The PDK used here is ASAP7 with modified .lib files: the timing, capacitance and power values were changed, while the .lef, .gds and wire RC files are unchanged. All results below are for the modified .lib, and differ from what the original PDK gives.

## config.mk

```make
export PLATFORM = asap7
export DESIGN_NAME = sha256_msg_packer
export DESIGN_NICKNAME = d
export VERILOG_FILES = /design/src/rtl/sha256_msg_packer.sv
export SDC_FILE = /design/constraint.sdc
export NUM_CORES = 1
export LEC_CHECK = 0
export ABC_CLOCK_PERIOD_IN_PS = 320
export BUFFER_PORTS_ARGS = -buffer_cell BUFx4_ASAP7_75t_R
export CAP_MARGIN = 20
export CORE_MARGIN = 3
export CORE_UTILIZATION = 35
export CORNER = TC
export CTS_CLUSTER_DIAMETER = 15
export DETAILED_ROUTE_END_ITERATION = 12
export GPL_TIMING_DRIVEN = 0
export PLACE_DENSITY = 0.65
export SYNTH_ARGS = -nofsm -noshare
export SYNTH_HDL_FRONTEND = slang
export SYNTH_SLANG_ARGS = --single-unit
export TC_NLDM_LIB_FILES = /design/modified/asap7sc7p5t_AO_RVT_TT_nldm_211120.lib /design/modified/asap7sc7p5t_INVBUF_RVT_TT_nldm_220122.lib /design/modified/asap7sc7p5t_OA_RVT_TT_nldm_211120.lib /design/modified/asap7sc7p5t_SIMPLE_RVT_TT_nldm_211120.lib /design/modified/asap7sc7p5t_SEQ_RVT_TT_nldm_220123.lib
```

## constraint.sdc

```tcl
# times in ps, capacitances in fF
create_clock -name clk -period 320 [get_ports clk]
set_input_delay 0 -clock clk [delete_from_list [all_inputs] [get_ports clk]]
set_output_delay 0 -clock clk [all_outputs]
set_load 1 [all_outputs]
```

## src/rtl/sha256_msg_packer.sv

```systemverilog
// Single-block SHA-256 message padder between the UART receiver and the core.
// Buffers up to 55 bytes, pads them into 512 bits and streams 16 words.
module sha256_msg_packer #(
    parameter int DATA_WIDTH = 32,
    parameter int MAX_BYTES  = 55
) (
    input  logic                  clk,
    input  logic                  rst,
    input  logic                  rx_dv_in,
    input  logic [7:0]            rx_byte_in,
    input  logic                  rx_last_in,
    input  logic                  core_idle_in,
    output logic                  mp_dv_out,
    output logic [DATA_WIDTH-1:0] message_out,
    output logic                  busy_out,
    output logic                  len_err_out,
    output logic                  drop_err_out
);

    typedef enum logic [2:0] {
        S_IDLE,
        S_COLLECT,
        S_PAD,
        S_EMIT,
        S_WAIT
    } state_t;

    state_t      state_q, state_d;
    logic [7:0]  msg_buf [64];
    logic [6:0]  byte_cnt;
    logic [3:0]  word_idx;
    logic        ovf_q, ovf_d;
    logic        wait_arm;
    logic        len_err_q, len_err_d;
    logic        drop_err_q, drop_d;
    logic        byte_wr;
    logic        room;
    logic [63:0] bit_len;
    logic [31:0] word;

    assign room    = byte_cnt < 7'(MAX_BYTES);
    assign bit_len = {54'b0, byte_cnt, 3'b000};

    always_comb begin
        state_d   = state_q;
        byte_wr   = 1'b0;
        ovf_d     = ovf_q;
        len_err_d = 1'b0;
        drop_d    = 1'b0;
        unique case (state_q)
            S_IDLE: begin
                if (rx_dv_in) begin
                    byte_wr = 1'b1;
                    state_d = rx_last_in ? S_PAD : S_COLLECT;
                end
            end
            S_COLLECT: begin
                if (rx_dv_in) begin
                    byte_wr = room;
                    ovf_d   = ovf_q | ~room;
                    if (rx_last_in) begin
                        len_err_d = ovf_d;
                        state_d   = ovf_d ? S_IDLE : S_PAD;
                    end
                end
            end
            S_PAD: begin
                drop_d  = rx_dv_in;
                state_d = S_EMIT;
            end
            S_EMIT: begin
                drop_d = rx_dv_in;
                if (word_idx == 4'd15)
                    state_d = S_WAIT;
            end
            S_WAIT: begin
                drop_d = rx_dv_in;
                // first WAIT cycle ignores idle so the core can leave it
                if (wait_arm && core_idle_in)
                    state_d = S_IDLE;
            end
            default: state_d = S_IDLE;
        endcase
    end

    always_ff @(posedge clk) begin
        if (rst)
            state_q <= S_IDLE;
        else
            state_q <= state_d;
    end

    always_ff @(posedge clk) begin
        if (rst) begin
            byte_cnt   <= '0;
            word_idx   <= '0;
            ovf_q      <= 1'b0;
            wait_arm   <= 1'b0;
            len_err_q  <= 1'b0;
            drop_err_q <= 1'b0;
            for (int i = 0; i < 64; i++)
                msg_buf[i] <= 8'h00;
        end else begin
            len_err_q  <= len_err_d;
            drop_err_q <= drop_d;
            ovf_q      <= ovf_d;
            if (byte_wr) begin
                msg_buf[byte_cnt[5:0]] <= rx_byte_in;
                byte_cnt               <= byte_cnt + 7'd1;
            end
            if (len_err_d) begin
                byte_cnt <= '0;
                ovf_q    <= 1'b0;
                for (int i = 0; i < 64; i++)
                    msg_buf[i] <= 8'h00;
            end
            if (state_q == S_PAD) begin
                for (int i = 0; i < 56; i++)
                    if (i > int'(byte_cnt))
                        msg_buf[i] <= 8'h00;
                msg_buf[byte_cnt[5:0]] <= 8'h80;
                for (int j = 0; j < 8; j++)
                    msg_buf[56+j] <= bit_len[63-8*j -: 8];
                word_idx <= '0;
            end
            if (state_q == S_EMIT) begin
                word_idx <= word_idx + 4'd1;
                wait_arm <= 1'b0;
            end
            if (state_q == S_WAIT) begin
                wait_arm <= 1'b1;
                if (state_d == S_IDLE)
                    byte_cnt <= '0;
            end
        end
    end

    assign word = {msg_buf[{word_idx, 2'b00}],
                   msg_buf[{word_idx, 2'b01}],
                   msg_buf[{word_idx, 2'b10}],
                   msg_buf[{word_idx, 2'b11}]};

    assign mp_dv_out    = (state_q == S_EMIT);
    assign message_out  = mp_dv_out ? DATA_WIDTH'(word) : '0;
    assign busy_out     = (state_q != S_IDLE) && (state_q != S_COLLECT);
    assign len_err_out  = len_err_q;
    assign drop_err_out = drop_err_q;

endmodule
```

## asap7_excerpts/config.mk

```make
# From asap7/config.mk (excerpt)
# A value set with ?= is a default, which the design's own settings replace.
export DONT_USE_CELLS          = *x1p*_ASAP7* *xp*_ASAP7*
export DONT_USE_CELLS          += SDF* ICG*
export IO_PLACER_H             ?= M4
export IO_PLACER_V             ?= M5
export MIN_ROUTING_LAYER       ?= M2
export MIN_CLK_ROUTING_LAYER   ?= M4
export MAX_ROUTING_LAYER       ?= M7
```

## asap7_excerpts/tech.lef

```lef
# From asap7/lef/asap7_tech_1x_201209.lef (excerpt)
LAYER M2
  TYPE ROUTING ;
  DIRECTION HORIZONTAL ;
  WIDTH 0.018 ;
  PITCH 0.045 0.036 ;
END M2
LAYER M3
  TYPE ROUTING ;
  DIRECTION VERTICAL ;
  PITCH 0.036 ;
  WIDTH 0.018 ;
END M3
LAYER M4
  TYPE ROUTING ;
  DIRECTION HORIZONTAL ;
  PITCH 0.048 ;
  WIDTH 0.024 ;
END M4
LAYER M5
  TYPE ROUTING ;
  DIRECTION VERTICAL ;
  PITCH 0.048 ;
  WIDTH 0.024 ;
END M5
LAYER M6
  TYPE ROUTING ;
  DIRECTION HORIZONTAL ;
  PITCH 0.064 ;
  WIDTH 0.032 ;
END M6
LAYER M7
  TYPE ROUTING ;
  DIRECTION VERTICAL ;
  PITCH 0.064 ;
  WIDTH 0.032 ;
  TYPE ROUTING ;
  DIRECTION VERTICAL ;
END M7
# From asap7/lef/asap7sc7p5t_28_R_1x_220121a.lef (excerpt)
SITE asap7sc7p5t
  CLASS CORE ;
  SIZE 0.054 BY 0.270 ;
END asap7sc7p5t
```

## asap7_excerpts/setRC.tcl

```tcl
# From asap7/setRC.tcl (excerpt)
# kohm/um and fF/um, for estimates until the routed wires are extracted.
set_layer_rc -layer M2 -resistance 4.62311E-02 -capacitance 1.84542E-01
set_layer_rc -layer M3 -resistance 3.63251E-02 -capacitance 1.53955E-01
set_layer_rc -layer M4 -resistance 2.03083E-02 -capacitance 1.89434E-01
set_layer_rc -layer M5 -resistance 1.93005E-02 -capacitance 1.71593E-01
set_layer_rc -layer M6 -resistance 1.18619E-02 -capacitance 1.76146E-01
set_layer_rc -layer M7 -resistance 1.25311E-02 -capacitance 1.47030E-01
set_wire_rc -signal -resistance 3.23151E-02 -capacitance 1.73323E-01
set_wire_rc -clock -resistance 5.13971E-02 -capacitance 1.44549E-01
```

## asap7_excerpts/modified/cells.lib

```liberty
/* modified .lib (not the original values) */
/* Excerpt of the modified library that the flow read. It holds, for a selection of cell families,
   the type with the most instances after synthesis of the first run. Some cells of the worst setup
   path after layout of the first run are included. Delay tables are given for some arcs of that
   path, cut to the rows and columns near its slews and loads. Further tables are examples, with
   their first few index points only. Units and nominal conditions, the same in each file, are given
   once. Everything else is left out. */
/* /design/modified/asap7sc7p5t_AO_RVT_TT_nldm_211120.lib (modified) */
library (asap7sc7p5t_AO_RVT_TT_nldm_211120) {
  delay_model : table_lookup;
  capacitive_load_unit (1,ff);
  leakage_power_unit : "1pW";
  time_unit : "1ps";
  voltage_unit : "1V";
  nom_voltage : 0.7;
  lu_table_template (delay_template_7x7_x1) {
    variable_1 : input_net_transition;
    variable_2 : total_output_net_capacitance;
  }
  power_lut_template (power_template_7x7_x1) {
    variable_1 : input_transition_time;
    variable_2 : total_output_net_capacitance;
  }
  cell (AO21x1_ASAP7_75t_R) {
    area : 0.08748;
    leakage_power () {
      value : 166.226;
    }
    pin (Y) {
      direction : output;
      function : "(A1 * A2) + (B)";
      timing () {
        related_pin : "A2";
        timing_sense : positive_unate;
        timing_type : combinational;
        cell_rise (delay_template_7x7_x1) {
          index_1 ("40, 80");
          index_2 ("1.44, 2.88, 5.76, 11.52");
          values ( \
            "29.7474, 36.1818, 48.2248, 71.9347", \
            "35.5739, 41.9526, 54.0702, 78.0338" \
          );
        }
      }
      internal_power () {
        related_pin : "B";
        when : "(!A1 * !A2)";
        rise_power (power_template_7x7_x1) {
          index_1 ("5, 10");
          index_2 ("0.72, 1.44, 2.88");
          values ( \
            "0.0970291, 0.100921, 0.104107", \
            "0.0930355, 0.0967075, 0.100011" \
          );
        }
      }
    }
    pin (A1) {
      direction : input;
      capacitance : 0.711712;
    }
    pin (A2) {
      direction : input;
      capacitance : 0.729626;
    }
    pin (B) {
      direction : input;
      capacitance : 0.730543;
    }
  }
}
/* /design/modified/asap7sc7p5t_INVBUF_RVT_TT_nldm_220122.lib (modified) */
library (asap7sc7p5t_INVBUF_RVT_TT_nldm_211120) {
  lu_table_template (delay_template_7x7_x1) {
    variable_1 : input_net_transition;
    variable_2 : total_output_net_capacitance;
  }
  cell (BUFx2_ASAP7_75t_R) {
    area : 0.0729;
    leakage_power () {
      value : 253.752;
    }
    pin (Y) {
      direction : output;
      function : "A";
    }
    pin (A) {
      direction : input;
      capacitance : 0.635792;
    }
  }
  cell (BUFx3_ASAP7_75t_R) {
    area : 0.08748;
    pin (Y) {
      direction : output;
      function : "A";
      timing () {
        related_pin : "A";
        timing_sense : positive_unate;
        timing_type : combinational;
        cell_rise (delay_template_7x7_x1) {
          index_1 ("40, 80");
          index_2 ("11.52, 23.04");
          values ( \
            "37.0098, 51.1324", \
            "43.6657, 57.8146" \
          );
        }
      }
    }
    pin (A) {
      direction : input;
      capacitance : 0.749212;
    }
  }
  cell (INVx1_ASAP7_75t_R) {
    area : 0.04374;
    leakage_power () {
      value : 78.7846;
    }
    pin (Y) {
      direction : output;
      function : "!A";
    }
    pin (A) {
      direction : input;
      capacitance : 0.843102;
    }
  }
  cell (INVx2_ASAP7_75t_R) {
    area : 0.05832;
    pin (Y) {
      direction : output;
      function : "!A";
      timing () {
        related_pin : "A";
        timing_sense : negative_unate;
        timing_type : combinational;
        cell_rise (delay_template_7x7_x1) {
          index_1 ("40, 80");
          index_2 ("2.88, 5.76, 11.52");
          values ( \
            "15.4643, 21.4146, 30.4922", \
            "20.9768, 29.3372, 41.4791" \
          );
        }
      }
    }
    pin (A) {
      direction : input;
      capacitance : 1.62222;
    }
  }
}
/* /design/modified/asap7sc7p5t_OA_RVT_TT_nldm_211120.lib (modified) */
library (asap7sc7p5t_OA_RVT_TT_nldm_211120) {
  lu_table_template (delay_template_7x7_x1) {
    variable_1 : input_net_transition;
    variable_2 : total_output_net_capacitance;
  }
  cell (OA211x2_ASAP7_75t_R) {
    area : 0.11664;
    leakage_power () {
      value : 245.591;
    }
    pin (Y) {
      direction : output;
      function : "(A1 * B * C) + (A2 * B * C)";
    }
    pin (A1) {
      direction : input;
      capacitance : 0.53202;
    }
    pin (A2) {
      direction : input;
      capacitance : 0.56343;
    }
    pin (B) {
      direction : input;
      capacitance : 0.429255;
    }
    pin (C) {
      direction : input;
      capacitance : 0.440855;
    }
  }
  cell (OA21x2_ASAP7_75t_R) {
    area : 0.10206;
    pin (Y) {
      direction : output;
      function : "(A1 * B) + (A2 * B)";
      timing () {
        related_pin : "A2";
        timing_sense : positive_unate;
        timing_type : combinational;
        cell_fall (delay_template_7x7_x1) {
          index_1 ("5, 10, 20, 40");
          index_2 ("1.44, 2.88");
          values ( \
            "23.9871, 27.4749", \
            "25.3639, 28.8631", \
            "28.546, 32.0439", \
            "34.6248, 38.1429" \
          );
        }
      }
    }
    pin (A1) {
      direction : input;
      capacitance : 0.604606;
    }
    pin (A2) {
      direction : input;
      capacitance : 0.637531;
    }
    pin (B) {
      direction : input;
      capacitance : 0.624193;
    }
  }
  cell (OAI21x1_ASAP7_75t_R) {
    area : 0.11664;
    pin (Y) {
      direction : output;
      function : "(!A1 * !A2) + (!B)";
      timing () {
        related_pin : "A2";
        timing_sense : negative_unate;
        timing_type : combinational;
        cell_fall (delay_template_7x7_x1) {
          index_1 ("20, 40");
          index_2 ("1.44, 2.88");
          values ( \
            "13.6331, 18.0309", \
            "17.1053, 22.1953" \
          );
        }
      }
    }
    pin (A1) {
      direction : input;
      capacitance : 1.21252;
    }
    pin (A2) {
      direction : input;
      capacitance : 1.03822;
    }
    pin (B) {
      direction : input;
      capacitance : 1.36325;
    }
  }
}
/* /design/modified/asap7sc7p5t_SIMPLE_RVT_TT_nldm_211120.lib (modified) */
library (asap7sc7p5t_SIMPLE_RVT_TT_nldm_211120) {
  lu_table_template (delay_template_7x7_x1) {
    variable_1 : input_net_transition;
    variable_2 : total_output_net_capacitance;
  }
  power_lut_template (power_template_7x7_x1) {
    variable_1 : input_transition_time;
    variable_2 : total_output_net_capacitance;
  }
  cell (AND3x1_ASAP7_75t_R) {
    area : 0.08748;
    leakage_power () {
      value : 104.79;
    }
    pin (Y) {
      direction : output;
      function : "(A * B * C)";
      timing () {
        related_pin : "A";
        timing_sense : positive_unate;
        timing_type : combinational;
        cell_rise (delay_template_7x7_x1) {
          index_1 ("5, 10, 20");
          index_2 ("0.72, 1.44");
          values ( \
            "14.018, 16.4388", \
            "14.8474, 17.2984", \
            "16.6817, 19.0622" \
          );
        }
      }
    }
    pin (A) {
      direction : input;
      capacitance : 0.86694;
    }
    pin (B) {
      direction : input;
      capacitance : 0.812932;
    }
    pin (C) {
      direction : input;
      capacitance : 0.811866;
    }
  }
  cell (NAND2x1_ASAP7_75t_R) {
    area : 0.08748;
    leakage_power () {
      value : 138.678;
    }
    pin (Y) {
      direction : output;
      function : "(!A) + (!B)";
      timing () {
        related_pin : "A";
        timing_sense : negative_unate;
        timing_type : combinational;
        cell_rise (delay_template_7x7_x1) {
          index_1 ("5, 10");
          index_2 ("0.72, 1.44, 2.88");
          values ( \
            "11.2073, 14.4086, 20.6526", \
            "13.0599, 16.3663, 22.5895" \
          );
        }
      }
    }
    pin (A) {
      direction : input;
      capacitance : 0.960478;
    }
    pin (B) {
      direction : input;
      capacitance : 0.960621;
    }
  }
  cell (NOR2x1_ASAP7_75t_R) {
    area : 0.08748;
    leakage_power () {
      value : 119.812;
    }
    pin (Y) {
      direction : output;
      function : "(!A * !B)";
      timing () {
        related_pin : "A";
        timing_sense : negative_unate;
        timing_type : combinational;
        cell_rise (delay_template_7x7_x1) {
          index_1 ("5, 10");
          index_2 ("0.72, 1.44, 2.88");
          values ( \
            "9.59102, 12.4904, 18.2021", \
            "11.1448, 14.0671, 19.8085" \
          );
        }
      }
      internal_power () {
        related_pin : "B";
        rise_power (power_template_7x7_x1) {
          index_1 ("5, 10");
          index_2 ("0.72, 1.44, 2.88");
          values ( \
            "0.31019, 0.316269, 0.320638", \
            "0.300356, 0.30971, 0.312305" \
          );
        }
      }
    }
    pin (A) {
      direction : input;
      capacitance : 1.22166;
    }
    pin (B) {
      direction : input;
      capacitance : 1.24096;
    }
  }
  cell (OR3x1_ASAP7_75t_R) {
    area : 0.08748;
    leakage_power () {
      value : 130.398;
    }
    pin (Y) {
      direction : output;
      function : "(A) + (B) + (C)";
      timing () {
        related_pin : "A";
        timing_sense : positive_unate;
        timing_type : combinational;
        cell_rise (delay_template_7x7_x1) {
          index_1 ("5, 10, 20");
          index_2 ("0.72, 1.44");
          values ( \
            "11.9742, 14.7285", \
            "13.4824, 16.2314", \
            "16.0699, 18.8256" \
          );
        }
      }
    }
    pin (A) {
      direction : input;
      capacitance : 0.67432;
    }
    pin (B) {
      direction : input;
      capacitance : 0.630491;
    }
    pin (C) {
      direction : input;
      capacitance : 0.630817;
    }
  }
  cell (XNOR2x2_ASAP7_75t_R) {
    area : 0.16038;
    leakage_power () {
      value : 222.345;
    }
    pin (Y) {
      direction : output;
      function : "(A * B) + (!A * !B)";
      timing () {
        related_pin : "A";
        timing_sense : positive_unate;
        timing_type : combinational;
        when : "B";
        cell_rise (delay_template_7x7_x1) {
          index_1 ("5, 10, 20");
          index_2 ("1.44, 2.88");
          values ( \
            "24.1316, 28.2042", \
            "25.404, 29.476", \
            "27.8814, 31.9399" \
          );
        }
      }
    }
    pin (A) {
      direction : input;
      capacitance : 1.05047;
    }
    pin (B) {
      direction : input;
      capacitance : 1.01558;
    }
  }
}
/* /design/modified/asap7sc7p5t_SEQ_RVT_TT_nldm_220123.lib (modified) */
library (asap7sc7p5t_SEQ_RVT_TT_nldm_220123) {
  lu_table_template (delay_template_7x7) {
    variable_1 : input_net_transition;
    variable_2 : total_output_net_capacitance;
  }
  power_lut_template (passive_power_template_7x1) {
    variable_1 : input_transition_time;
  }
  cell (DFFHQNx1_ASAP7_75t_R) {
    area : 0.2916;
    leakage_power () {
      value : 257.305;
    }
    pin (QN) {
      direction : output;
      function : "IQN";
    }
    pin (CLK) {
      direction : input;
      capacitance : 0.669378;
      internal_power () {
        when : "(!D * !QN)";
        fall_power (passive_power_template_7x1) {
          index_1 ("5, 10, 20");
          values ( \
            "0.665651, 0.66167, 0.654827" \
          );
        }
      }
    }
    pin (D) {
      direction : input;
      capacitance : 0.787939;
    }
    ff (IQN,IQNN) {
      clocked_on : "CLK";
      next_state : "!D";
    }
  }
  cell (DFFHQNx2_ASAP7_75t_R) {
    area : 0.30618;
    pin (QN) {
      direction : output;
      function : "IQN";
      timing () {
        related_pin : "CLK";
        timing_sense : non_unate;
        timing_type : rising_edge;
        cell_fall (delay_template_7x7) {
          index_1 ("20, 40");
          index_2 ("5.76, 11.52, 23.04");
          values ( \
            "47.2414, 55.6165, 69.0636", \
            "50.6956, 59.0725, 72.5131" \
          );
        }
      }
    }
    pin (CLK) {
      direction : input;
      capacitance : 0.669551;
    }
    pin (D) {
      direction : input;
      capacitance : 0.788231;
    }
    ff (IQN,IQNN) {
      clocked_on : "CLK";
      next_state : "!D";
    }
  }
}
```

(results with the modified .lib)
# The excerpt's cells in the synthesized netlist of the first run
# synth_cell_usage
cell	count	area_um2
AO21x1	619	54.150
DFFHQNx1	534	155.714
NOR2x1	393	34.380
BUFx2	342	24.932
OA211x2	294	34.292
NAND2x1	213	18.633
OA21x2	212	21.637
AND3x1	199	17.409
INVx1	196	8.573
OAI21x1	143	16.680
OR3x1	101	8.835
BUFx3	23	2.012
XNOR2x2	4	0.642
INVx2	2	0.117
other types (23)	465	52.080
all cells	3740	450.085

# Cell delays on the worst setup path of the routed design of the first run
# With extracted wires. A load is pins plus wire; the timer also models wire resistance, so a delay can differ from the table's value at that load.
# layout_path_start
path_type	register -> output
launch_clk_at_ps	104.3
# layout_path_arcs
cell	pins	edge_in_out	input_wire_delay_ps	input_transition_ps	output_load_fF	arc_delay_ps
DFFHQNx2	CLK to QN	rise to fall	0.0	21.1	12.18	55.5
INVx2	A to Y	fall to rise	2.2	40.4	6.23	21.9
BUFx4f	A to Y	rise to rise	0.7	27.9	15.80	30.6
BUFx3	A to Y	rise to rise	8.0	45.9	12.12	36.5
AO21x1	A2 to Y	rise to rise	5.1	42.4	3.02	36.8
OAI21x1	A2 to Y	rise to fall	0.9	33.3	1.60	16.4
OA211x2	A2 to Y	fall to fall	0.3	25.5	1.53	38.2
OA21x2	A2 to Y	fall to fall	0.3	15.9	2.38	29.3
BUFx4	A to Y	fall to fall	0.6	15.2	1.52	25.8
# layout_capture
arrival_ps	413.6
required_time_ps	320.0
setup_slack_ps	-93.6

(results with the modified .lib)
==> results of run 1 <==
-- cell usage in the layout, fill, tap and decap left out, drive strengths merged --
cell,instances
AOI21,16
OR3,101
AO32,4
OA22,2
AO21,620
OAI22,16
OAI21,143
AND2,166
NOR3,2
AND5,40
OR4,30
NOR2,393
AOI211,5
DFFHQN,534
AND3,199
AND4,80
INV,207
OR2,38
OR5,12
XNOR2,4
OA21,212
AO31,1
AO211,3
AOI22,3
NAND2,227
OA211,295
AO22,8
NAND3,1
BUF,629
AO221,17
-- where the power goes --
group	internal [mW]	switching [mW]	total, mW
sequential	2.30	0.0104	2.31
clock	1.04	0.935	1.97
combinational	0.375	0.496	0.871
total	3.71	1.44	5.15
-- through the flow --
step / setup TNS [ps] / area, sq um / worst slack, ps / power, mW / util
CTS: -28800 / 514.4 / -85.08 / 5.072 / 0.4062
floorplan: -13468 / 452.5 / -31.73 / 2.858 / -
global route: -31566 / 526.6 / -95.26 / 5.186 / 0.4159
global placement: -43969 / 467.0 / -103.1 / 3.002 / 0.3688
detailed placement: -43884 / 467.0 / -103.6 / 3.002 / 0.3688
finish: -30575 / 526.6 / -93.62 / 5.147 / 0.4159
-- cell families (layout without fill, tap and decap cells) --
group / count (synthesis) / after routing
AO/OA/AOI/OAI: 1344 / 1345
XOR/XNOR: 4 / 4
buffers and inverters: 570 / 836
flip-flops: 534 / 534
AND/OR/NAND/NOR: 1288 / 1289
-- repair_timing --
action,in CTS,in global routing
gates cloned,32,11
hold buffers,57,0
resized for setup,533,235
hold endpoints to repair,124,0
setup buffers,76,37
endpoints found under the setup margin,553,553
pin swaps,264,127
-- worst max-delay path: stages, from the launching register on --
cell and delay, ps:
DFFHQNx2 55, INVx2 22, BUFx4f 31, BUFx3 36, AO21x1 37, OAI21x1 16, OA211x2 38, OA21x2 29
BUFx4 26
-- cells in the mapped netlist, types with 12 or more instances --
cell and instances:
DFFHQNx1 534, OR5x1 12, AND3x1 199, NOR2x1 393
AOI21x1 16, AND5x2 16, OAI21x1 143, AND5x1 24
OA21x2 212, INVx1 196, BUFx2 342, OR2x2 38
NAND2x1 213, BUFx3 23, OAI22x1 16, AND4x1 80
AO21x1 619, OA211x2 294, NAND2x2 13, OR4x1 30
AND2x2 166, AO221x1 17, OR3x1 101
-- path summary, 6_finish.rpt --
check | startpoint | endpoint | slack [ps] | depth (start not counted)
setup reg to reg | byte_cnt[1] | msg_buf[49][6] | -67 | 13
setup / recovery | flop | message_out[21] | -94 | 8
hold / removal | rx_dv_in | drop_err_out | 5 | 6
hold reg to reg | msg_buf[49][2] | msg_buf[49][2] | 37 | 1
-- cell type report --
type                            count  area, sq um
Timing Repair Buffer              247        29.38
Multi-Input combinational cell   2638        270.6
Sequential cell                   534        155.8
Tap cell                          328        9.564
Fill cell                        6096        739.7
Inverter                          198        8.835
Clock inverter                      9       0.5978
Clock buffer                       42        11.46
Buffer                            340        40.42
-- flip-flops by register name (all words and copies together) (netlist names), named ones only --
register,count
byte_cnt,7
drop_err_out,1
len_err_out,1
msg_buf,512
ovf_q,1
state_q,3
wait_arm,1
word_idx,4
-- routing by layer --
layer / GRT usage / vias up / wire length [um]
M1: - / 13565 / -
M2: 0.2530 / 21877 / 5802
M3: 0.2119 / 4100 / 7823
M4: 0.06516 / 538 / 3372
M5: 0.02384 / 68 / 677
M6: 0.001216 / 0 / 104
M7: 0 / - / 0
==> results.txt, run 1 <==
* Data required, critical path: 320 ps
* Clock buffer count from CTS: 29
* Core ar.: 1266 sq um
- Syn Inst Count: 3740
* Clock edge transition at the registers on the reported setup and hold paths: 21 ps
- The worst setup path is launched from a flop.
- Hold is met by 4.590 ps.
* Final ANT Viol Nets: 0
- XOR/XNOR share of the synthesized area: 0.001425
- Each instance of the synthesized netlist takes up on average 0.1203 sq um.
* RSZ-0062 raised after global routing: true
- Top cells by area, synth: DFFHQNx1 35%, AO21x1 12%, NOR2x1 7.6%
- Setup violations remaining at the end of the flow were counted as 552.
- The compound-cell area share of the yosys netlist came to 0.3057.
- Once layout is complete, the cells apart from fillers number 4336.
- Maximum clock frequency: 2418 MHz
- The routed layout has 40148 vias.
- Counting every sink on the clock net gives 534.
* Standby leakage power: 858.5 nW
* Number of port buffers: 48
* Adder-cell share of the synthesized area: 0
* Fraction of final layout cells sized beyond drive strength 1: 0.3985
* Starting density of the core: 0.3554
- The via count of the first global-routing pass was 32793.
* Final HPWL from detailed placement: 12.68 mm
- Counting distinct cell types in the post-synthesis netlist gives 37.
* Most area-hungry cell type in the Yosys netlist: DFFHQNx1
- The most used flip-flop cell after synthesis is DFFHQNx1.
- Run status: finished, violations left
- The die is 41.86 um wide.
- Area fraction in and, or, nand and nor cells after synthesis: 0.2657
- Number of buffers between clock root and the deepest sink: 3
- In this run the core area contains 131 standard-cell rows.
- Largest fanout of any net on the critical path: 10
- Class of the most critical setup path: flop to output pin
- Worst slew margin relative to its limit: 0.4689
- Failing checks: negative setup slack
* Final net count: 4001
- Measured along the y axis, the die boundary spans 41.86 um.
- After synthesis, the largest family of logic cells by area is compound AO/OA/AOI/OAI gates.
- Async S/R FF share, synth: 0
- Pin count of the biggest net entering global routing: 25
- Across every metal layer, demand over resource in global routing totals 0.1133.
- The synthesized design contains 534 register bits.
- After layout, the worst setup slack is -93.62 ps.
- The worst setup path is captured at an output pin.
- Total instance count after detailed placement: 4116
- In this run the number of H-tree levels came out at 1.
- # IOs: 49
* Synthesized net count: 3753
* Drc violations: 0
- Root buffer cell: BUFx8
* Die Footprint: 1752 sq um
* Final Slew Violations: 0
- The routed design has 17.78 mm of wire.
- The first detailed-routing pass ran for 5 iterations.
- The first global-routing pass estimated 23.45 mm of wire.
- Dividing the detail-routed wire length by the instance count gives 4.101 um.
- Cell area after synthesis: 450.1 sq um
- Slew at the pin closest to its max-slew limit: 170.0 ps
- After detailed routing, the number of vias per cell comes to 9.259.
- For the worst setup path, the data arrival time is 414 ps.
* Sequential area share after synthesis: 0.3460
* Area growth, synth to finish: 17.01%
- Clock network latency to the later pin of the worst-skew pair: 107 ps
- Final period util: 1.293
* Worst-case clock skew: 14.12 ps
* Synth warnings: 1
* Period minus WS final: 413.6 ps
- Detailed router's first-iteration violation count: 1066
- Power Dens Cells: 9772 nW/um^2
* Class of the tightest hold or removal check: primary input to flop
* Max-cap check violation count: 0
- The number of hold-slack violations in the final timing report is 0.
- VDD sags by at most 5009 uV.
- 0 antenna diodes ended up in the layout.
- Of the post-synthesis cell area, the dominant cell type holds 0.3460.
- TritonCTS built the clock tree.
- The congestion estimate from routability-driven global placement came to 0.6875.
- After global routing the overflow that remains totals 0.
(Power assumes the default switching activity.)
==> inputs of run 2 (changes only) <==
--- a/config.mk
+++ b/config.mk
@@ -11,9 +11,9 @@
 export CORE_MARGIN = 3
 export CORE_UTILIZATION = 35
 export CORNER = TC
+export CTS_BUF_LIST = BUFx4_ASAP7_75t_R
 export CTS_CLUSTER_DIAMETER = 15
 export DETAILED_ROUTE_END_ITERATION = 12
-export GPL_TIMING_DRIVEN = 0
 export PLACE_DENSITY = 0.65
 export SYNTH_ARGS = -nofsm -noshare
 export SYNTH_HDL_FRONTEND = slang
(results with the modified .lib)
==> run 2 against run 1 <==
The run still ends with negative setup slack unresolved. Critical path depth is 1 higher. Largest cell class unchanged. First-iteration DRC count is 1.9% higher. Largest power group unchanged. Clock power hardly changed. Core utilization is 0.15 points higher. Global-route usage is 2.1 points lower. Non-clock buffer count is 43 higher. Register-to-register slack better by 21 ps. Fmax is 1.5% higher. Sequential share of layout area is 0.11 points lower. Critical path type unchanged.
==> results.txt, run 2 (synthesis results as in run 1) <==
- Run status: finished, violations left (unchanged)
* Failing checks: negative setup slack (unchanged)
- Slack of the critical path: -87.45 ps (was -93.62 ps)
* Die Height: 41.86 um (unchanged)
* Worst hold stages: 7 (was 6)
- The commonest non-fill, non-tap cell in the layout is AO21x1 (unchanged).
- The clock transition at the register clock pins on the worst setup and hold paths after CTS is 18 ps (was 21 ps).
- Drt pass-1 iters: 5 (unchanged)
* Max-cap check violation count: 0 (unchanged)
- Period minus WS final: 407.4 ps (was 413.6 ps)
- The via density per instance was 8.494 (was 9.259).
- The flip-flop count of the largest register after layout was 512 (unchanged).
- Detailed router's first-iteration violation count: 1086 (was 1066)
- The area growth from synthesis to final layout came to 17.44% (was 17.01%).
- Kind of end point of the critical path: output pin (unchanged)
* Standby leakage power: 884.2 nW (was 858.5 nW)
- Critical path, cell by cell: BUFx6f -> INVx8 -> BUFx12f -> NAND2x1 -> OA211x2 -> OR3x1 -> OA211x2 -> OA21x2 -> BUFx4 (was INVx2 -> BUFx4f -> BUFx3 -> AO21x1 -> OAI21x1 -> OA211x2 -> OA21x2 -> BUFx4).
- The TritonCTS sink count was 534 (unchanged).
- Class of the most critical setup path: flop to output pin (unchanged)
* Endpoint of the most critical register-to-register path: msg_buf[35][4] (was msg_buf[49][6])
* Number of buffers between clock root and the deepest sink: 3 (unchanged)
- Setup crit start kind: flop (unchanged)
* Crit. path cell count: 9 (was 8)
- Core ar.: 1266 sq um (unchanged)
- The number of clock buffers inserted by TritonCTS is 100 (was 29).
- The maximum clock frequency is 2454 MHz (was 2418 MHz).
- Largest stage delay, worst path: 48 ps (was 55 ps)
- The buffers plus inverters on the worst setup path was 4 (unchanged).
* RSZ-0062 raised after global routing: true (unchanged)
- The clock root buffer was BUFx4 (was BUFx8).
- Worst ir drop on vdd: 3643 uV (was 5009 uV)
- Wire length of the first global-routing pass: 20.10 mm (was 23.45 mm)
* Die Footprint: 1752 sq um (unchanged)
- The total inserted antenna cells is 0 (unchanged).
* Final cell count without fillers: 4482 (was 4336)
- The via count of the first global-routing pass is 32287 (was 32793).
- Clock network latency to the later pin of the worst-skew pair: 114 ps (was 107 ps)
- The final count of negative-setup-slack endpoints came to 549 (was 552).
- Highest-count cells in the layout ignoring fill and taps: 618 x AO21x1, 531 x DFFHQNx1, 363 x NOR2x1 (was 608 x AO21x1, 528 x DFFHQNx1, 295 x OA211x2).
* Fin. Hold Viols: 0 (unchanged)
* Reg with most FFs: msg_buf (unchanged)
* Final HPWL from detailed placement: 9.860 mm (was 12.68 mm)
* Starting density of the core: 0.3554 (unchanged)
- Via total after detailed routing: 38071 (was 40148)
- The pin count of the biggest net entering global routing is 54 (was 25).
* Drc violations: 0 (unchanged)
- Largest regs: msg_buf (512), byte_cnt (7), word_idx (4) (unchanged)
* Crit path arrival time: 407 ps (was 414 ps)
* Setup slack on the worst flop-to-flop path: -46 ps (was -67 ps)
* Maximum level of the CTS H-tree: 3 (was 1)
- Final weighted congestion in routability-driven placement: 0.6246 (was 0.6875)
- The number of top-level pins came to 49 (unchanged).
- Remaining global-route overflow: 0 (unchanged)
* Top Family by Delay on Critical Path: compound AO/OA/AOI/OAI gates (unchanged)
* Total Wirelength: 14.26 mm (was 17.78 mm)
* Most frequent cell on the critical path: OA211x2
- The cell with the biggest individual delay on the critical path was DFFHQNx3 (was DFFHQNx2).
- The overall global routing resource usage was 0.09202 (was 0.1133).
* Power Dens Cells: 9737 nW/um^2 (was 9772 nW/um^2)
* Wire length per cell after detailed routing: 3.182 um (was 4.101 um)
- Class of the tightest hold or removal check: primary input to flop (unchanged)
- Launching point of the worst reg2reg path: byte_cnt[2] (was byte_cnt[1])
* Worst slew margin relative to its limit: 0.4125 (was 0.4689)
- Final period util: 1.273 (was 1.293)
- Total instance count after detailed placement: 4156 (was 4116)
- Fraction of final layout cells sized beyond drive strength 1: 0.3852 (was 0.3985)
- The setup total negative slack is -19841 ps (was -30575 ps).
* Number of cell instances on the worst register-to-register path: 10 (was 13)
- The count of pins over their slew limit came to 0 (unchanged).
- The final layout net count was 4115 (was 4001).
- The worst endpoint required time came to 320 ps (about the same).
* Final ANT Viol Nets: 0 (unchanged)
- The TritonCTS clock tree is built (unchanged).
* Die width: 41.86 um (unchanged)
- Count of standard-cell rows: 131 (unchanged)
- The share of the core filled with cells in the final layout was 0.4174 (was 0.4159).
- Number of port buffers: 48 (unchanged)
* Worst-case clock skew: 12.26 ps (was 14.12 ps)
- The destination of the critical timing path is message_out[21] (unchanged).
* Slew at the pin closest to its max-slew limit: 188.0 ps (was 170.0 ps)
* Largest fanout of any net on the critical path: 12 (was 10)
[run 2: through the flow]
step	setup WS (ps)	hold slack (ps)	area, sq um	power, mW
6_report	-87.45	10.97	528.6	5.147
3_5_place_dp	-33.14	36.19	484.2	3.057
5_1_grt	-103.1	2.589	528.6	5.236
3_3_place_gp	-30.86	36.12	484.2	3.057
2_1_floorplan	-31.73	13.49	452.5	2.858
4_1_cts	-90.88	1.951	521.1	5.082
[run 2: final cells by class]
type                    count  area, sq um
multi-input cells        2638        261.4
clock buffers             138        14.08
well taps                 328        9.564
inverters                 198        8.894
flip-flops and latches    534        155.8
clock inverters            16       0.9769
repair buffers            630        77.87
fillers                  6061        737.7
[run 2: where the power goes]
part / switching, mW / total [mW] / internal [mW]
clock network: 0.940 / 1.99 / 1.05
registers: 0.00838 / 2.31 / 2.31
logic: 0.435 / 0.839 / 0.403
[run 2: repair_timing]
item | in CTS | in global routing
pin swaps | 139 | 113
gates cloned | 33 | 9
setup buffers | 40 | 26
endpoints found under the hold margin | 514 | 0
gates resized for setup | 168 | 95
hold buffers | 71 | 0
setup endpoints to repair | 546 | 547
[run 2: metal layers]
| layer | wire [um] | global-route usage |
|---|---|---|
| M7 | 0 | 0 |
| M6 | 46 | 0.002744 |
| M5 | 209 | 0.01210 |
| M4 | 2119 | 0.03320 |
| M3 | 6558 | 0.1748 |
| M2 | 5330 | 0.2254 |
[run 2: worst min path at each step]
stage	from	end
2_1_floorplan	rx_byte_in[0]	msg_buf[57][0]
3_3_place_gp	msg_buf[49][4]	msg_buf[49][4]
3_5_place_dp	msg_buf[49][1]	msg_buf[49][1]
4_1_cts	rx_dv_in	drop_err_out
5_1_grt	rx_dv_in	drop_err_out
6_report	rx_dv_in	drop_err_out
[run 2: worst register-to-register path, stage delays in order, from the launching register on]
cell and delay [ps]:
DFFHQNx1 39, NOR3x1 21, OR5x1 56, BUFx3 25, AO21x1 27, AND2x2 17, AO211x2 36, BUFx6f 29
OR5x1 55, BUFx6f 25, AO21x1 28
==> inputs of run 3 (changes only) <==
--- a/config.mk
+++ b/config.mk
@@ -8,13 +8,15 @@
 export ABC_CLOCK_PERIOD_IN_PS = 320
 export BUFFER_PORTS_ARGS = -buffer_cell BUFx4_ASAP7_75t_R
 export CAP_MARGIN = 20
+export CELL_PAD_IN_SITES_DETAIL_PLACEMENT = 1
+export CELL_PAD_IN_SITES_GLOBAL_PLACEMENT = 2
 export CORE_MARGIN = 3
-export CORE_UTILIZATION = 35
+export CORE_UTILIZATION = 30
 export CORNER = TC
 export CTS_BUF_LIST = BUFx4_ASAP7_75t_R
 export CTS_CLUSTER_DIAMETER = 15
 export DETAILED_ROUTE_END_ITERATION = 12
-export PLACE_DENSITY = 0.65
+export PLACE_DENSITY = 0.76
 export SYNTH_ARGS = -nofsm -noshare
 export SYNTH_HDL_FRONTEND = slang
 export SYNTH_SLANG_ARGS = --single-unit
(results with the modified .lib)
==> run 3 against run 2 <==
The run still ends with negative setup slack unresolved. Die area up 14%. Largest cell class unchanged. Worst setup slack got worse by 11 ps. First-iteration DRC count down 17%.
==> results.txt, run 3 (synthesis results as in run 1) <==
- Run status: finished, violations left (unchanged).
* Failing checks: negative setup slack (unchanged)
- The switching share of power came to 0.2738 (was 0.2689).
- Max-cap check violation count: 0 (unchanged)
* Number of global-route vias before repair: 33572 (was 32287)
- Worst slew margin relative to its limit: 0.4278 (was 0.4125)
- The type of the worst setup path is flop to output pin (unchanged).
* M2 wire length: 6.363 mm (was 5.330 mm)
- The worst endpoint required time is 320 ps (about the same).
- Die Footprint: 2001 sq um (was 1752 sq um)
- Period minus WS final: 418.5 ps (was 407.4 ps)
* Starting density of the core: 0.3036 (was 0.3554)
* Drc violations: 0 (unchanged)
* Largest stage delay, worst path: 50 ps (was 48 ps)
- The routed wire length on M3 came to 7.526 mm (was 6.558 mm).
- Via total after detailed routing: 39169 (was 38071)
- The maximum clock frequency came to 2390 MHz (was 2454 MHz).
- The number of clock buffers inserted by TritonCTS was 101 (was 100).
- Final ANT Viol Nets: 0 (unchanged)
- The maximum VDD drop was 4054 uV (was 3643 uV).
* Antenna diodes: 0 (unchanged)
- Count of standard-cell rows: 142 (was 131)
- Setup crit start kind: flop (unchanged)
- The register area came to 155.8 sq um (unchanged).
* Amount of wire on M4 after detailed routing: 2.047 mm (was 2.119 mm)
* TritonCTS clock tree: built (unchanged)
- Share of power burned in registers: 0.438 (was 0.450)
- Clock network latency to the later pin of the worst-skew pair: 117 ps (was 114 ps)
* Fin. Hold Viols: 0 (unchanged)
- The clock transition at the register clock pins on the worst setup and hold paths after CTS came to 21 ps (was 18 ps).
- Die width: 44.73 um (was 41.86 um)
- The buffers plus inverters on the worst setup path came to 4 (unchanged).
- Die Height: 44.73 um (was 41.86 um)
- The top cell family by delay on the critical path is compound AO/OA/AOI/OAI gates (unchanged).
* # clock sinks: 534 (unchanged)
* Final HPWL from detailed placement: 11.02 mm (was 9.860 mm)
- Internal power consumption: 3.840 mW (was 3.762 mW)
- The cell area power density came to 9603 nW/um^2 (was 9737 nW/um^2).
* Area growth, synth to finish: 22.36% (was 17.44%)
* Placement-stage cell area: 487.0 sq um (was 484.2 sq um)
- Worst-case clock skew: 10.28 ps (was 12.26 ps)
* Number of buffers between clock root and the deepest sink: 3 (unchanged)
* Maximum level of the CTS H-tree: 3 (unchanged)
- Total Wirelength: 16.22 mm (was 14.26 mm)
- Class of the tightest hold or removal check: primary input to flop (unchanged)
- Average via count per standard cell: 8.537 (was 8.494)
* Final period util: 1.308 (was 1.273)
* # IOs: 49 (unchanged)
* Crit path arrival time: 418 ps (was 407 ps)
* Slew at the pin closest to its max-slew limit: 183.1 ps (was 188.0 ps)
* Core ar.: 1482 sq um (was 1266 sq um)
- Final weighted congestion in routability-driven placement: 0.6301 (was 0.6246)
- The worst slack on hold paths came to 14.15 ps (was 10.97 ps).
- The static leakage is 966.6 nW (was 884.2 nW).
- Critical path, cell by cell: BUFx12f -> BUFx12f -> BUFx6f -> NAND2x1 -> OA211x2 -> OR3x1 -> OA211x2 -> OA21x2 -> BUFx4 (was BUFx6f -> INVx8 -> BUFx12f -> NAND2x1 -> OA211x2 -> OR3x1 -> OA211x2 -> OA21x2 -> BUFx4)
- The clock root buffer is BUFx4 (unchanged).
- Fraction of final layout cells sized beyond drive strength 1: 0.4173 (was 0.3852)
- The critical path capture point type was an output pin (unchanged).
- Total global-route track usage: 0.08933 (was 0.09202)
* Largest register FFs: 512 (unchanged)
* Final net count: 4191 (was 4115)
- Logic pwr share: 0.178 (was 0.163)
* Clock group share of total power: 0.385 (was 0.387)
- Slack of the critical path: -98.45 ps (was -87.45 ps)
- Reg with most FFs: msg_buf (unchanged)
* Number of port buffers: 48 (unchanged)
* Most frequent standard cell in the layout excluding fill and tap cells: AO21x1 (unchanged)
* Final Slew Violations: 0 (unchanged)
- Highest-count cells in the layout ignoring fill and taps: 617 x AO21x1, 531 x DFFHQNx1, 298 x NOR2x1 (was 618 x AO21x1, 531 x DFFHQNx1, 363 x NOR2x1)
- The area occupied by multi-input gates came to 266.7 sq um (was 261.4 sq um).
* Design area: 550.7 sq um (was 528.6 sq um)
* Remaining global-route overflow: 0 (unchanged)
- RSZ-0062 raised after global routing: true (unchanged).
- The number of DRC markers in iteration 0 came to 906 (was 1086).
* Net switching component of the power: 1.448 mW (was 1.384 mW)
* Highest-delay cell along the critical path: DFFHQNx3 (unchanged)
- The first-pass GRT wire length came to 21.88 mm (was 20.10 mm).
- Drt pass-1 iters: 4 (was 5)
- The final count of negative-setup-slack endpoints came to 552 (was 549).
* Largest fanout of any net on the critical path: 6 (was 12)
- Wire length per cell after detailed routing: 3.536 um (was 3.182 um)
- Largest regs: msg_buf (512), byte_cnt (7), word_idx (4) (unchanged).
- Pin count of the biggest net entering global routing: 61 (was 54)
* Fill cell total of the finished layout: 8559 (was 6061)
- The share of the core filled with cells in the final layout was 0.3715 (was 0.4174).
## run 3: metal layers
layer	track usage	share of wire	up-vias
M5	0.01323	0.016	10
M3	0.1700	0.46	2536
M7	0	0	-
M6	0	0.0012	0
M4	0.03408	0.13	231
M2	0.2171	0.39	22411
M1	-	-	13981
## run 3: path summary, 6_finish.rpt
| kind | endpoint | startpoint | slack, ps | depth (start not counted) |
|---|---|---|---|---|
| max | message_out[8] | flop | -98 | 9 |
| min reg2reg | msg_buf[46][5] | msg_buf[46][5] | 37 | 1 |
| min | byte_cnt[3] | core_idle_in | 14 | 9 |
| max reg2reg | msg_buf[38][1] | byte_cnt[2] | -76 | 12 |
## run 3: final cells by class
cell class | count | share of cell area
multi-input cells | 2638 | 0.4843
flip-flops and latches | 534 | 0.2829
repair buffers | 705 | 0.1699
clock buffers | 140 | 0.02594
well taps | 356 | 0.01885
inverters | 198 | 0.01620
clock inverters | 17 | 0.001906
## run 3: worst reg2reg max path: cells and delay by family (launching register included)
kind                   cells  stage delay, ps
AND/OR/NAND/NOR            3              97
AO/OA/AOI/OAI              4             137
flip-flops                 1              38
buffers and inverters      5             111
## run 3: through the flow
step / total power, mW / std cells / setup TNS [ps] / setup WS, ps
floorplan: 2.858 / 3740 / -13468 / -31.73
global placement: 3.077 / 4199 / -13598 / -38.71
detailed placement: 3.077 / 4199 / -15576 / -42.47
CTS: 5.112 / 4477 / -23138 / -105.5
global route: 5.390 / 4588 / -35428 / -118.2
finish: 5.289 / 4588 / -33340 / -98.45
## run 3: timing repair
item / in CTS / in global routing
gates resized for setup: 147 / 415
endpoints found under the hold margin: 510 / 0
pin swaps: 70 / 354
hold buffers: 71 / 0
gates cloned: 17 / 51
setup buffers: 33 / 72
endpoints found under the setup margin: 552 / 552
## run 3: power groups by stage
| stage | Clock, mW | Sequential, mW | Combinational (mW) |
|---|---|---|---|
| after global placement | 0 | 2.40 | 0.677 |
| final | 2.04 | 2.31 | 0.939 |
| after detailed placement | 0 | 2.40 | 0.677 |
| after CTS | 2.04 | 2.32 | 0.756 |
| after global routing | 2.12 | 2.31 | 0.957 |
| after floorplan | 0 | 2.40 | 0.459 |
